**src/rtl/comm_pkg.sv**
```systemverilog
// Shared definitions for the receive-side scheduler: FFT block size, AD zero level,
// FSM state encoding and the offset-binary magnitude helper.
package comm_pkg;

  localparam int         FFT_N   = 64;
  localparam logic [7:0] AD_ZERO = 8'h80;

  typedef enum logic [2:0] {
    IDLE    = 3'd0,
    HUNT    = 3'd1,
    SKIP_CP = 3'd2,
    DATA    = 3'd3,
    DROP    = 3'd4
  } state_t;

  // Distance of an offset-binary sample from zero; 8'h00 gives 128, which still fits 8 bits.
  function automatic logic [7:0] ad_mag(input logic [7:0] x);
    return (x >= AD_ZERO) ? (x - AD_ZERO) : (AD_ZERO - x);
  endfunction

endpackage

```
**src/rtl/comm_recv_sched_if.sv**
```systemverilog
// Sample-path bundle between the AD front end, the scheduler and the downstream fftfifo.
//
// Handshake: ad_valid qualifies ad1/ad2 for exactly one cycle and the scheduler always
// accepts (there is no ready). valid_o qualifies ad1o/ad2o for one cycle and sym_start is
// only ever high together with valid_o. fifo_full is a level that the scheduler samples once
// per symbol, on the last cyclic-prefix sample; it never stalls a symbol already in flight.
interface comm_recv_sched_if;
  logic [7:0] ad1;
  logic [7:0] ad2;
  logic       ad_valid;
  logic       fifo_full;
  logic [7:0] ad1o;
  logic [7:0] ad2o;
  logic       valid_o;
  logic       sym_start;
  logic       frame_done;

  modport master (
    input  ad1, ad2, ad_valid, fifo_full,
    output ad1o, ad2o, valid_o, sym_start, frame_done
  );

  modport slave (
    output ad1, ad2, ad_valid, fifo_full,
    input  ad1o, ad2o, valid_o, sym_start, frame_done
  );
endinterface

```
**src/rtl/comm_energy_det.sv**
```systemverilog
// Frame-start detector: |ad1-0x80|+|ad2-0x80| compared against THRESH, with a run-length
// counter that raises trigger on the HOLD-th consecutive above-threshold sample.
module comm_energy_det
  import comm_pkg::*;
#(
  parameter int THRESH = 40,
  parameter int HOLD   = 4
) (
  input  logic       clk,
  input  logic       rst_n,
  input  logic       hunting,
  input  logic       ad_valid,
  input  logic [7:0] ad1,
  input  logic [7:0] ad2,
  output logic       trigger
);

  logic [8:0] energy;
  logic       above;
  logic [3:0] run_cnt;

  assign energy  = {1'b0, ad_mag(ad1)} + {1'b0, ad_mag(ad2)};
  assign above   = energy > 9'(THRESH);
  assign trigger = hunting && ad_valid && above && (run_cnt == 4'(HOLD - 1));

  // The run only accumulates while hunting, so every hunt starts from a clean count.
  always_ff @(posedge clk or negedge rst_n) begin
    if (!rst_n) begin
      run_cnt <= 4'd0;
    end else if (!hunting) begin
      run_cnt <= 4'd0;
    end else if (ad_valid) begin
      if (!above || trigger) run_cnt <= 4'd0;
      else                   run_cnt <= run_cnt + 4'd1;
    end
  end

endmodule

```
**src/rtl/comm_recv_sched.sv**
```systemverilog
// Receive frame scheduler: energy-detected frame start, CP stripping, whole-symbol forwarding
// or dropping. Optional statistics counters under COMM_RECV_SCHED_STATS_EN.
module comm_recv_sched
  import comm_pkg::*;
#(
  parameter int CP_LEN = 16,
  parameter int THRESH = 40,
  parameter int HOLD   = 4,
  parameter int NSYM_W = 8
) (
  input  logic              CLK,
  input  logic              RST,
  input  logic              enable,
  input  logic [NSYM_W-1:0] nsym,
  comm_recv_sched_if.master bus,
  output logic              busy,
  output logic              overflow,
  output state_t            state_dbg
`ifdef COMM_RECV_SCHED_STATS_EN
  ,
  output logic [15:0]       frame_cnt,
  output logic [15:0]       drop_cnt
`endif
);

  state_t            state, state_n;
  logic [5:0]        samp_cnt, samp_n;
  logic [NSYM_W-1:0] sym_cnt, sym_n, nsym_lat, nsym_lat_n, sym_inc;
  logic [7:0]        ad1o_q, ad2o_q, ad1o_n, ad2o_n;
  logic              valid_q, valid_n, sym_start_q, sym_start_n;
  logic              fd_pend_q, fd_pend_n, frame_done_q;
  logic              overflow_q, overflow_n;
  logic              trigger, cp_last, sym_last, drop_evt;

  comm_energy_det #(.THRESH(THRESH), .HOLD(HOLD)) u_energy_det (
    .clk      (CLK),
    .rst_n    (RST),
    .hunting  (state == HUNT && enable),
    .ad_valid (bus.ad_valid),
    .ad1      (bus.ad1),
    .ad2      (bus.ad2),
    .trigger  (trigger)
  );

  assign sym_inc  = sym_cnt + NSYM_W'(1);
  assign drop_evt = cp_last && bus.fifo_full;

  always_comb begin
    state_n     = state;
    samp_n      = samp_cnt;
    sym_n       = sym_cnt;
    nsym_lat_n  = nsym_lat;
    ad1o_n      = ad1o_q;
    ad2o_n      = ad2o_q;
    valid_n     = 1'b0;
    sym_start_n = 1'b0;
    fd_pend_n   = 1'b0;
    overflow_n  = enable ? overflow_q : 1'b0;
    cp_last     = 1'b0;
    sym_last    = 1'b0;

    case (state)
      IDLE: if (enable) state_n = HUNT;
      HUNT: begin
        samp_n = 6'd0;
        if (!enable) begin
          state_n = IDLE;
        end else if (trigger) begin
          nsym_lat_n = (nsym == '0) ? NSYM_W'(1) : nsym;
          sym_n      = '0;
          // The triggering sample is CP sample 0.
          if (CP_LEN == 1) begin
            cp_last = 1'b1;
          end else begin
            state_n = SKIP_CP;
            samp_n  = 6'd1;
          end
        end
      end
      SKIP_CP: if (bus.ad_valid) begin
        if (samp_cnt == 6'(CP_LEN - 1)) cp_last = 1'b1;
        else                            samp_n  = samp_cnt + 6'd1;
      end
      DATA: if (bus.ad_valid) begin
        ad1o_n      = bus.ad1;
        ad2o_n      = bus.ad2;
        valid_n     = 1'b1;
        sym_start_n = (samp_cnt == 6'd0);
        if (samp_cnt == 6'(FFT_N - 1)) sym_last = 1'b1;
        else                           samp_n   = samp_cnt + 6'd1;
      end
      DROP: if (bus.ad_valid) begin
        if (samp_cnt == 6'(FFT_N - 1)) sym_last = 1'b1;
        else                           samp_n   = samp_cnt + 6'd1;
      end
      default: state_n = IDLE;
    endcase

    // fifo_full is only consulted here, so a symbol is either forwarded or dropped whole.
    if (cp_last) begin
      samp_n = 6'd0;
      if (bus.fifo_full) begin
        state_n    = DROP;
        overflow_n = 1'b1;
      end else begin
        state_n = DATA;
      end
    end

    if (sym_last) begin
      samp_n = 6'd0;
      sym_n  = sym_inc;
      if (sym_inc == nsym_lat) begin
        fd_pend_n = 1'b1;
        state_n   = enable ? HUNT : IDLE;
      end else begin
        state_n = enable ? SKIP_CP : IDLE;
      end
    end
  end

  always_ff @(posedge CLK or negedge RST) begin
    if (!RST) begin
      state        <= IDLE;
      samp_cnt     <= 6'd0;
      sym_cnt      <= '0;
      nsym_lat     <= '0;
      ad1o_q       <= 8'd0;
      ad2o_q       <= 8'd0;
      valid_q      <= 1'b0;
      sym_start_q  <= 1'b0;
      fd_pend_q    <= 1'b0;
      frame_done_q <= 1'b0;
      overflow_q   <= 1'b0;
    end else begin
      state        <= state_n;
      samp_cnt     <= samp_n;
      sym_cnt      <= sym_n;
      nsym_lat     <= nsym_lat_n;
      ad1o_q       <= ad1o_n;
      ad2o_q       <= ad2o_n;
      valid_q      <= valid_n;
      sym_start_q  <= sym_start_n;
      fd_pend_q    <= fd_pend_n;
      frame_done_q <= fd_pend_q;
      overflow_q   <= overflow_n;
    end
  end

`ifdef COMM_RECV_SCHED_STATS_EN
  always_ff @(posedge CLK or negedge RST) begin
    if (!RST) begin
      frame_cnt <= 16'd0;
      drop_cnt  <= 16'd0;
    end else begin
      if (fd_pend_n && frame_cnt != 16'hFFFF) frame_cnt <= frame_cnt + 16'd1;
      if (drop_evt && drop_cnt != 16'hFFFF)   drop_cnt  <= drop_cnt + 16'd1;
    end
  end
`else
  logic unused_drop_evt;
  assign unused_drop_evt = drop_evt;
`endif

  assign bus.ad1o       = ad1o_q;
  assign bus.ad2o       = ad2o_q;
  assign bus.valid_o    = valid_q;
  assign bus.sym_start  = sym_start_q;
  assign bus.frame_done = frame_done_q;
  assign overflow       = overflow_q;
  assign busy           = (state == SKIP_CP) || (state == DATA) || (state == DROP);
  assign state_dbg      = state;

endmodule
```
**src/flat_wrapper.sv**
```systemverilog
// flat-port wrapper written by rule: the top's interface ports become plain ports
module comm_recv_sched_flat import comm_pkg::*;
#(
  parameter int CP_LEN = 16,
  parameter int THRESH = 40,
  parameter int HOLD   = 4,
  parameter int NSYM_W = 8
)
  (CLK, RST, enable, nsym, busy, overflow, state_dbg, bus_ad1, bus_ad2, bus_ad_valid, bus_fifo_full, bus_ad1o, bus_ad2o, bus_valid_o, bus_sym_start, bus_frame_done);
  comm_recv_sched_if bus_i ();
  input  logic CLK;
  input  logic RST;
  input  logic enable;
  input  logic [NSYM_W-1:0] nsym;
  output logic busy;
  output logic overflow;
  output state_t state_dbg;
  input wire logic [$bits(bus_i.ad1)-1:0] bus_ad1;
  input wire logic [$bits(bus_i.ad2)-1:0] bus_ad2;
  input wire logic [$bits(bus_i.ad_valid)-1:0] bus_ad_valid;
  input wire logic [$bits(bus_i.fifo_full)-1:0] bus_fifo_full;
  output wire logic [$bits(bus_i.ad1o)-1:0] bus_ad1o;
  output wire logic [$bits(bus_i.ad2o)-1:0] bus_ad2o;
  output wire logic [$bits(bus_i.valid_o)-1:0] bus_valid_o;
  output wire logic [$bits(bus_i.sym_start)-1:0] bus_sym_start;
  output wire logic [$bits(bus_i.frame_done)-1:0] bus_frame_done;
  assign bus_i.ad1 = bus_ad1;
  assign bus_i.ad2 = bus_ad2;
  assign bus_i.ad_valid = bus_ad_valid;
  assign bus_i.fifo_full = bus_fifo_full;
  assign bus_ad1o = bus_i.ad1o;
  assign bus_ad2o = bus_i.ad2o;
  assign bus_valid_o = bus_i.valid_o;
  assign bus_sym_start = bus_i.sym_start;
  assign bus_frame_done = bus_i.frame_done;
  comm_recv_sched #(.CP_LEN(CP_LEN), .THRESH(THRESH), .HOLD(HOLD), .NSYM_W(NSYM_W)) u_core (.CLK(CLK), .RST(RST), .enable(enable), .nsym(nsym), .bus(bus_i), .busy(busy), .overflow(overflow), .state_dbg(state_dbg));
endmodule
```
**config.mk**
```make
export PLATFORM = ihp-sg13g2
export DESIGN_NAME = comm_recv_sched_flat
export DESIGN_NICKNAME = d
export VERILOG_FILES = /design/src/rtl/comm_pkg.sv /design/src/rtl/comm_recv_sched_if.sv /design/src/rtl/comm_energy_det.sv /design/src/rtl/comm_recv_sched.sv /design/src/flat_wrapper.sv
export SDC_FILE = /design/constraint.sdc
export NUM_CORES = 1
export LEC_CHECK = 0
export ABC_AREA = 1
export BUFFER_PORTS_ARGS = -buffer_cell sg13g2_buf_2
export CORE_ASPECT_RATIO = 2
export CORE_MARGIN = 20
export CORE_UTILIZATION = 40
export CTS_CLUSTER_SIZE = 7
export DETAILED_ROUTE_END_ITERATION = 7
export MAX_ROUTING_LAYER = Metal4
export SYNTH_ARGS = -nofsm -noshare
export SYNTH_HDL_FRONTEND = slang
export SYNTH_SLANG_ARGS = --single-unit
```
**constraint.sdc**
```tcl
create_clock -name CLK -period 1.8 [get_ports CLK]
set_input_delay 0.09 -clock CLK [delete_from_list [all_inputs] [get_ports CLK]]
set_output_delay 0.09 -clock CLK [all_outputs]
set_load 0.1 [all_outputs]
```
==> flow_summary.json, run 1 <==
{
  "power_frac_comb": 0.383,
  "tightest_slew_ns": 0.2558,
  "grtUsageTotal": 0.07990,
  "yosys_register_bits": 50,
  "reg2reg_setup_slack_ns": 0.18,
  "cp-startpoint": "u_core.sym_cnt[1]",
  "cts_tree": "done",
  "drv_fanout": 0,
  "antenna_found_initial": 0,
  "drc": 0,
  "power-per-cell-area_nw_per_um2": 697.4,
  "synth_fp_nets": 377,
  "wirelength_um": 9778,
  "fmax_ghz": 0.6176,
  "io_buffers": 52,
  "synth_area_um2": 5120,
  "crit_required_ns": 1.86,
  "taps": 0,
  "ys_warn_count": 1,
  "yosys.area.top_type_share": 0.4784,
  "dr_wl_metal3_um": 3795,
  "ios": 53,
  "p_clk_frac": 0.154,
  "worstSkewPairLatency_ns": 0.18,
  "hold_viol": 0,
  "placed_area_um2": 5833,
  "synthFlopType": "dfrbpq_1",
  "period_minus_slack_ns": 1.619,
  "cp-end-kind": "flop",
  "critPathMaxFanout": 3,
  "dp_hpwl_um": 8066,
  "rr_startpoint": "u_core.sym_cnt[1]",
  "diodes": 0,
  "rows": 41,
  "min-delay-start": "nsym[2]",
  "final_cells": 452,
  "ys_top_cells_by_area": "dfrbpq_1, xnor2_1, nor2_1",
  "htree_levels": 3,
  "timing.max_slew.rel_slack": 0.8980,
  "arrival_ns": 1.68,
  "cts_hold_buf": 0,
  "wl_per_cell_um": 21.63,
  "grt_max_degree": 9,
  "ir_worst_vdd_mv": 5.533,
  "drt_iter0_drc": 115,
  "grt_remaining_overflow": 0,
  "die_y_um": 200,
  "finClkSkew_ns": 0.003963,
  "start_kind": "flop",
  "final_nets": 477,
  "status": "completed",
  "root_buffer": "buf_8",
  "syn2layout_area_growth_pct": 19.91,
  "grt_first_pass_wirelength_um": 15210,
  "drive_gt1_frac": 0.1991,
  "leakage_nw": 417.9,
  "clk_pin_slew_worst_paths_ns": 0.03,
  "cts_buffers": 9,
  "wl_metal2_um": 5561,
  "synthCells": 348,
  "metal4_length_um": 420,
  "place.gp.congestion": 0.6235,
  "yosysSeqAreaShare": 0.4784,
  "coreArea_um2": 12350,
  "synth_top_cell_by_area": "dfrbpq_1",
  "post-route-util": 0.4972,
  "final_max_slew_viol_count": 0,
  "antenna_left": 0,
  "place_inst": 434,
  "multiInputGateArea_um2": 2342,
  "pre_cts_slack_ns": -0.02180,
  "setup_slack_ns": 0.1809,
  "swShare": 0.3748,
  "synth_most_common_cell": "inv_1",
  "first_pass_iters": 4,
  "hold_path.class": "primary input to flop",
  "nFillCells": 744,
  "synthDistinctLibCells": 29,
  "seqCellArea_um2": 2449,
  "power_switching_mw": 1.605,
  "clock_path_buffers": 2,
  "start_util": 0.4146,
  "setup_viol": 0,
  "cellInternalPower_mw": 2.677,
  "dieWidth_um": 120,
  "design_area_um2": 6140,
  "syn_avg_cell_area_um2": 14.71,
  "dieArea_um2": 24000,
  "vias_per_cell": 5.511,
  "power_frac_seq": 0.463,
  "synthTopCellsByCount": "inv_1, dfrbpq_1, nor2_1",
  "path_class": "flop to flop",
  "min_period_over_period": 0.8995,
  "clock-sinks": 50,
  "via_count": 2491,
  "cap_violations": 0,
  "rsz0062_at_grt": "yes",
  "grt_pass1_vias": 2449
}
layout by cell type (no fill, tap or decap), drive strengths merged:
cell type and instances:
a21o 2, a21oi 36, a221oi 2, a22oi 2, and3 1, buf 103, dfrbpq 50, inv 59
mux2 4, nand2 49, nand2b 8, nand3 10, nand3b 1, nand4 2, nor2 51, nor2b 8
nor3 8, nor4 6, o21ai 15, or2 1, xnor2 29, xor2 5
routing by layer:
metal,GRT usage,part of all wire,vias to the layer above
Metal5,-,0,-
Metal2,0.1598,0.57,1077
Metal1,-,-,1358
Metal4,0,0.043,0
Metal3,0.07988,0.39,56
registers in the layout, indices dropped and copies added, names as in the netlist, 3 cells and up:
signal and cells:
u_core.bus.ad2o 8, u_core.bus.ad1o 8, u_core.u_energy_det.run_cnt 4, u_core.nsym_lat 8, u_core.state_dbg 3, u_core.sym_cnt 8, u_core.samp_cnt 6
power groups by stage:
| stage | logic [mW] | clock network, mW | registers (mW) |
|---|---|---|---|
| 3_5_place_dp | 1.64 | 0 | 2.00 |
| 2_1_floorplan | 0.565 | 0 | 2.70 |
| 4_1_cts | 1.65 | 0.672 | 1.99 |
| 6_report | 1.64 | 0.660 | 1.98 |
| 5_1_grt | 1.76 | 0.721 | 2.01 |
| 3_3_place_gp | 1.63 | 0 | 1.99 |
cells by family (layout without fill, tap and decap cells):
kind of cell | count (synthesis) | after routing | share of synthesized area
muxes | 4 | 4 | 0.01417
xor gates and xnor gates | 34 | 34 | 0.09639
DFF | 50 | 50 | 0.4784
buffers and inverters | 58 | 162 | 0.06910
AOI/OAI and AO/OA | 57 | 57 | 0.1063
and+or+nand+nor | 145 | 145 | 0.2357
cell type report:
cell class / count / share of cell area
clock buffer: 9 / 0.03457
clock inverter: 6 / 0.005319
inverter: 53 / 0.04787
multi-input combinational: 240 / 0.3815
sequential: 50 / 0.3989
timing repair buffer: 94 / 0.1318
worst paths after layout:
path | depth (start not counted) | end
hold / removal | 3 | u_core.nsym_lat[2]
setup reg to reg | 16 | u_core.state_dbg[1]
hold reg to reg | 0 | u_core.bus.frame_done
min in group asynchronous | 1 | u_core.u_energy_det.run_cnt[1]
setup / recovery | 16 | u_core.state_dbg[1]
max in group asynchronous | 3 | u_core.nsym_lat[5]
what timing repair did:
item | 4_1_cts | 5_1_grt
resized for setup | 0 | 9
setup buffers | 0 | 3
setup endpoints to repair | 0 | 8
critical path: stages, from the launching register on:
cell and delay, ns:
dfrbpq_1 0.21, nand2_2 0.07, nor2_2 0.08, inv_1 0.05, nor2_2 0.07, inv_1 0.04, nor2_1 0.09, inv_1 0.07
nor2_2 0.07, nand2_2 0.06, xnor2_1 0.13, xnor2_1 0.12, nand3_1 0.12, nand2b_1 0.07, nand3b_1 0.09, nor3_1 0.11
nor2_1 0.05
per-stage QoR:
stage	total power, mW	hold slack (ns)	TNS (ns)
after floorplan	3.263	0.1836	0
after global placement	3.625	0.1870	-0.009080
after detailed placement	3.643	0.1884	-0.03599
after CTS	4.306	0.08538	0
after global routing	4.485	0.09086	-0.02236
final	4.282	0.09383	0
(Power assumes the default switching activity.)
==> run 2, diff against run 1 <==
- ABC_AREA: 1 -> 0
==> run 2 against run 1 <==
Net effect: final area grew 30%; largest cell class is now multi-input gates; critical path type is now primary input to flop; clock skew grew 0.00052 ns; synthesized cell count grew 24%; combinational power is essentially flat; largest power group unchanged.
==> flow_summary.json, run 2 <==
{
  "synthDistinctLibCells": 33,
  "wl_per_cell_um": 24.92,
  "hold_depth": 2,
  "coreArea_um2": 15610,
  "pre_cts_slack_ns": -0.1941,
  "diodes": 0,
  "clock-sinks": 50,
  "finClkSkew_ns": 0.004484,
  "status": "completed",
  "via_count": 3736,
  "leakage_nw": 517.4,
  "final_max_slew_viol_count": 0,
  "synth_fp_nets": 462,
  "setup_viol": 0,
  "grt_pass1_vias": 3501,
  "synth_top_cell_by_area": "dfrbpq_1",
  "nFillCells": 917,
  "min_period_over_period": 0.9751,
  "syn2layout_area_growth_pct": 23.13,
  "die_y_um": 220.2,
  "taps": 0,
  "cap_violations": 0,
  "fmax_ghz": 0.5697,
  "drive_gt1_frac": 0.1698,
  "start_kind": "primary input",
  "synthTopCellsByCount": "dfrbpq_1, nor2_1, buf_1, mux2_1",
  "cts_tree": "done",
  "root_buffer": "buf_8",
  "syn_avg_cell_area_um2": 15.00,
  "wirelength_um": 14680,
  "grt_remaining_overflow": 0,
  "cts_buffers": 9,
  "grtUsageTotal": 0.09917,
  "synth_area_um2": 6494,
  "dp_hpwl_um": 11610,
  "rows": 46,
  "cts_hold_buf": 0,
  "clk_pin_slew_worst_paths_ns": 0.03,
  "place_inst": 553,
  "ios": 53,
  "clock_path_buffers": 2,
  "ff2ff_path_depth": 10,
  "grt_first_pass_wirelength_um": 22620,
  "hold_viol": 0,
  "setup_slack_ns": 0.04477,
  "ir_worst_vdd_mv": 8.296,
  "crit_required_ns": 1.86,
  "seqCellArea_um2": 2449,
  "total_power_mw": 4.288,
  "first_pass_iters": 4,
  "dieArea_um2": 28650,
  "multiInputGateArea_um2": 3591,
  "yosys_register_bits": 50,
  "layout_commonest_cell": "buf_1",
  "antenna_left": 0,
  "rsz0062_at_grt": "yes",
  "place.gp.congestion": 0.6657,
  "hold_ws_ns": 0.09989,
  "htree_levels": 3,
  "placed_area_um2": 7448,
  "power-per-cell-area_nw_per_um2": 536.3,
  "tns_ns": 0,
  "rr_startpoint": "u_core.sym_cnt[1]",
  "yosys.area.top_type_share": 0.3772,
  "final_nets": 614,
  "drt_iter0_drc": 171,
  "tightest_slew_ns": 0.2924,
  "synthCells": 433,
  "hold_path.class": "primary input to flop",
  "yosysSeqAreaShare": 0.3772,
  "start_util": 0.4161,
  "dieWidth_um": 130.1,
  "period_minus_slack_ns": 1.755,
  "final_cells": 589,
  "post-route-util": 0.5123,
  "design_area_um2": 7996,
  "mostFrequentLayoutCells": "buf_1, buf_2, dfrbpq_1",
  "timing.max_slew.rel_slack": 0.8834,
  "arrival_ns": 1.82,
  "io_buffers": 52,
  "drc": 0,
  "endpoint": "u_core.nsym_lat[5]",
  "reg2reg_to": "u_core.state_dbg[0]",
  "ys_top_cells_by_area": "dfrbpq_1, mux2_1, a21o_1",
  "grt_max_degree": 9,
  "synth_most_common_cell": "dfrbpq_1",
  "cp-startpoint": "bus_ad2[1]",
  "vias_per_cell": 6.343,
  "reg2reg_setup_slack_ns": 0.20,
  "antenna_found_initial": 0,
  "path_class": "primary input to flop",
  "cp-end-kind": "flop",
  "critPathMaxFanout": 8,
  "synthFlopType": "dfrbpq_1",
  "ys_warn_count": 1,
  "drv_fanout": 0,
  "worstSkewPairLatency_ns": 0.18
}
## run 2: cell families (layout without fill, tap and decap cells)
kind of cell | Yosys count | count (layout) | share of synthesized area
AOI/OAI and AO/OA | 84 | 84 | 0.1408
xor gates and xnor gates | 16 | 16 | 0.03577
buffers and inverters | 57 | 213 | 0.07489
DFF | 50 | 50 | 0.3772
muxes | 27 | 27 | 0.07545
and+or+nand+nor | 199 | 199 | 0.2959
## run 2: final cells by class
cell class              count  area share
multi-input cells         326      0.4491
flip-flops and latches     50      0.3063
clock inverters             6    0.004084
inverters                  17     0.01157
repair buffers            181      0.2024
clock buffers               9     0.02655
## run 2: worst min-delay path by stage
stage	startpoint	end	slack [ns]
after global placement	u_core.fd_pend_q	u_core.bus.frame_done	0.19
after global routing	nsym[3]	u_core.nsym_lat[3]	0.09
final	bus_ad2[1]	u_core.bus.ad2o[1]	0.1
after floorplan	enable	u_core.overflow	0.18
after detailed placement	u_core.fd_pend_q	u_core.bus.frame_done	0.19
after CTS	nsym[3]	u_core.nsym_lat[3]	0.1
## run 2: report_power, final
group,internal [mW],switching [mW]
clock,0.378,0.296
combinational,0.486,1.15
sequential,1.85,0.124
## run 2: worst max-delay path: stages
cell and delay, ns:
buf_16 0.06, nor4_2 0.13, buf_2 0.14, a21oi_2 0.08
a221oi_1 0.15, buf_2 0.13, or2_2 0.11, buf_1 0.09
nor3_1 0.04, or4_1 0.20, o21ai_1 0.13, nand4_1 0.14
buf_4 0.12, buf_16 0.08, mux2_1 0.13
## run 2: per-layer routing
metal | share of wire | wire (um) | global-route usage | vias to the layer above
Metal1 | - | - | - | 1878
Metal2 | 0.56 | 8245 | 0.2145 | 1682
Metal3 | 0.36 | 5337 | 0.08608 | 176
Metal4 | 0.074 | 1092 | 0.001836 | 0
Metal5 | 0 | 0 | - | -
## run 2: timing repair
| action | in CTS | in global routing |
|---|---|---|
| gates resized for setup | 0 | 20 |
| endpoints found under the setup margin | 3 | 23 |
| setup buffers | 1 | 21 |
| gates cloned | 0 | 0 |
| pin swaps | 1 | 19 |
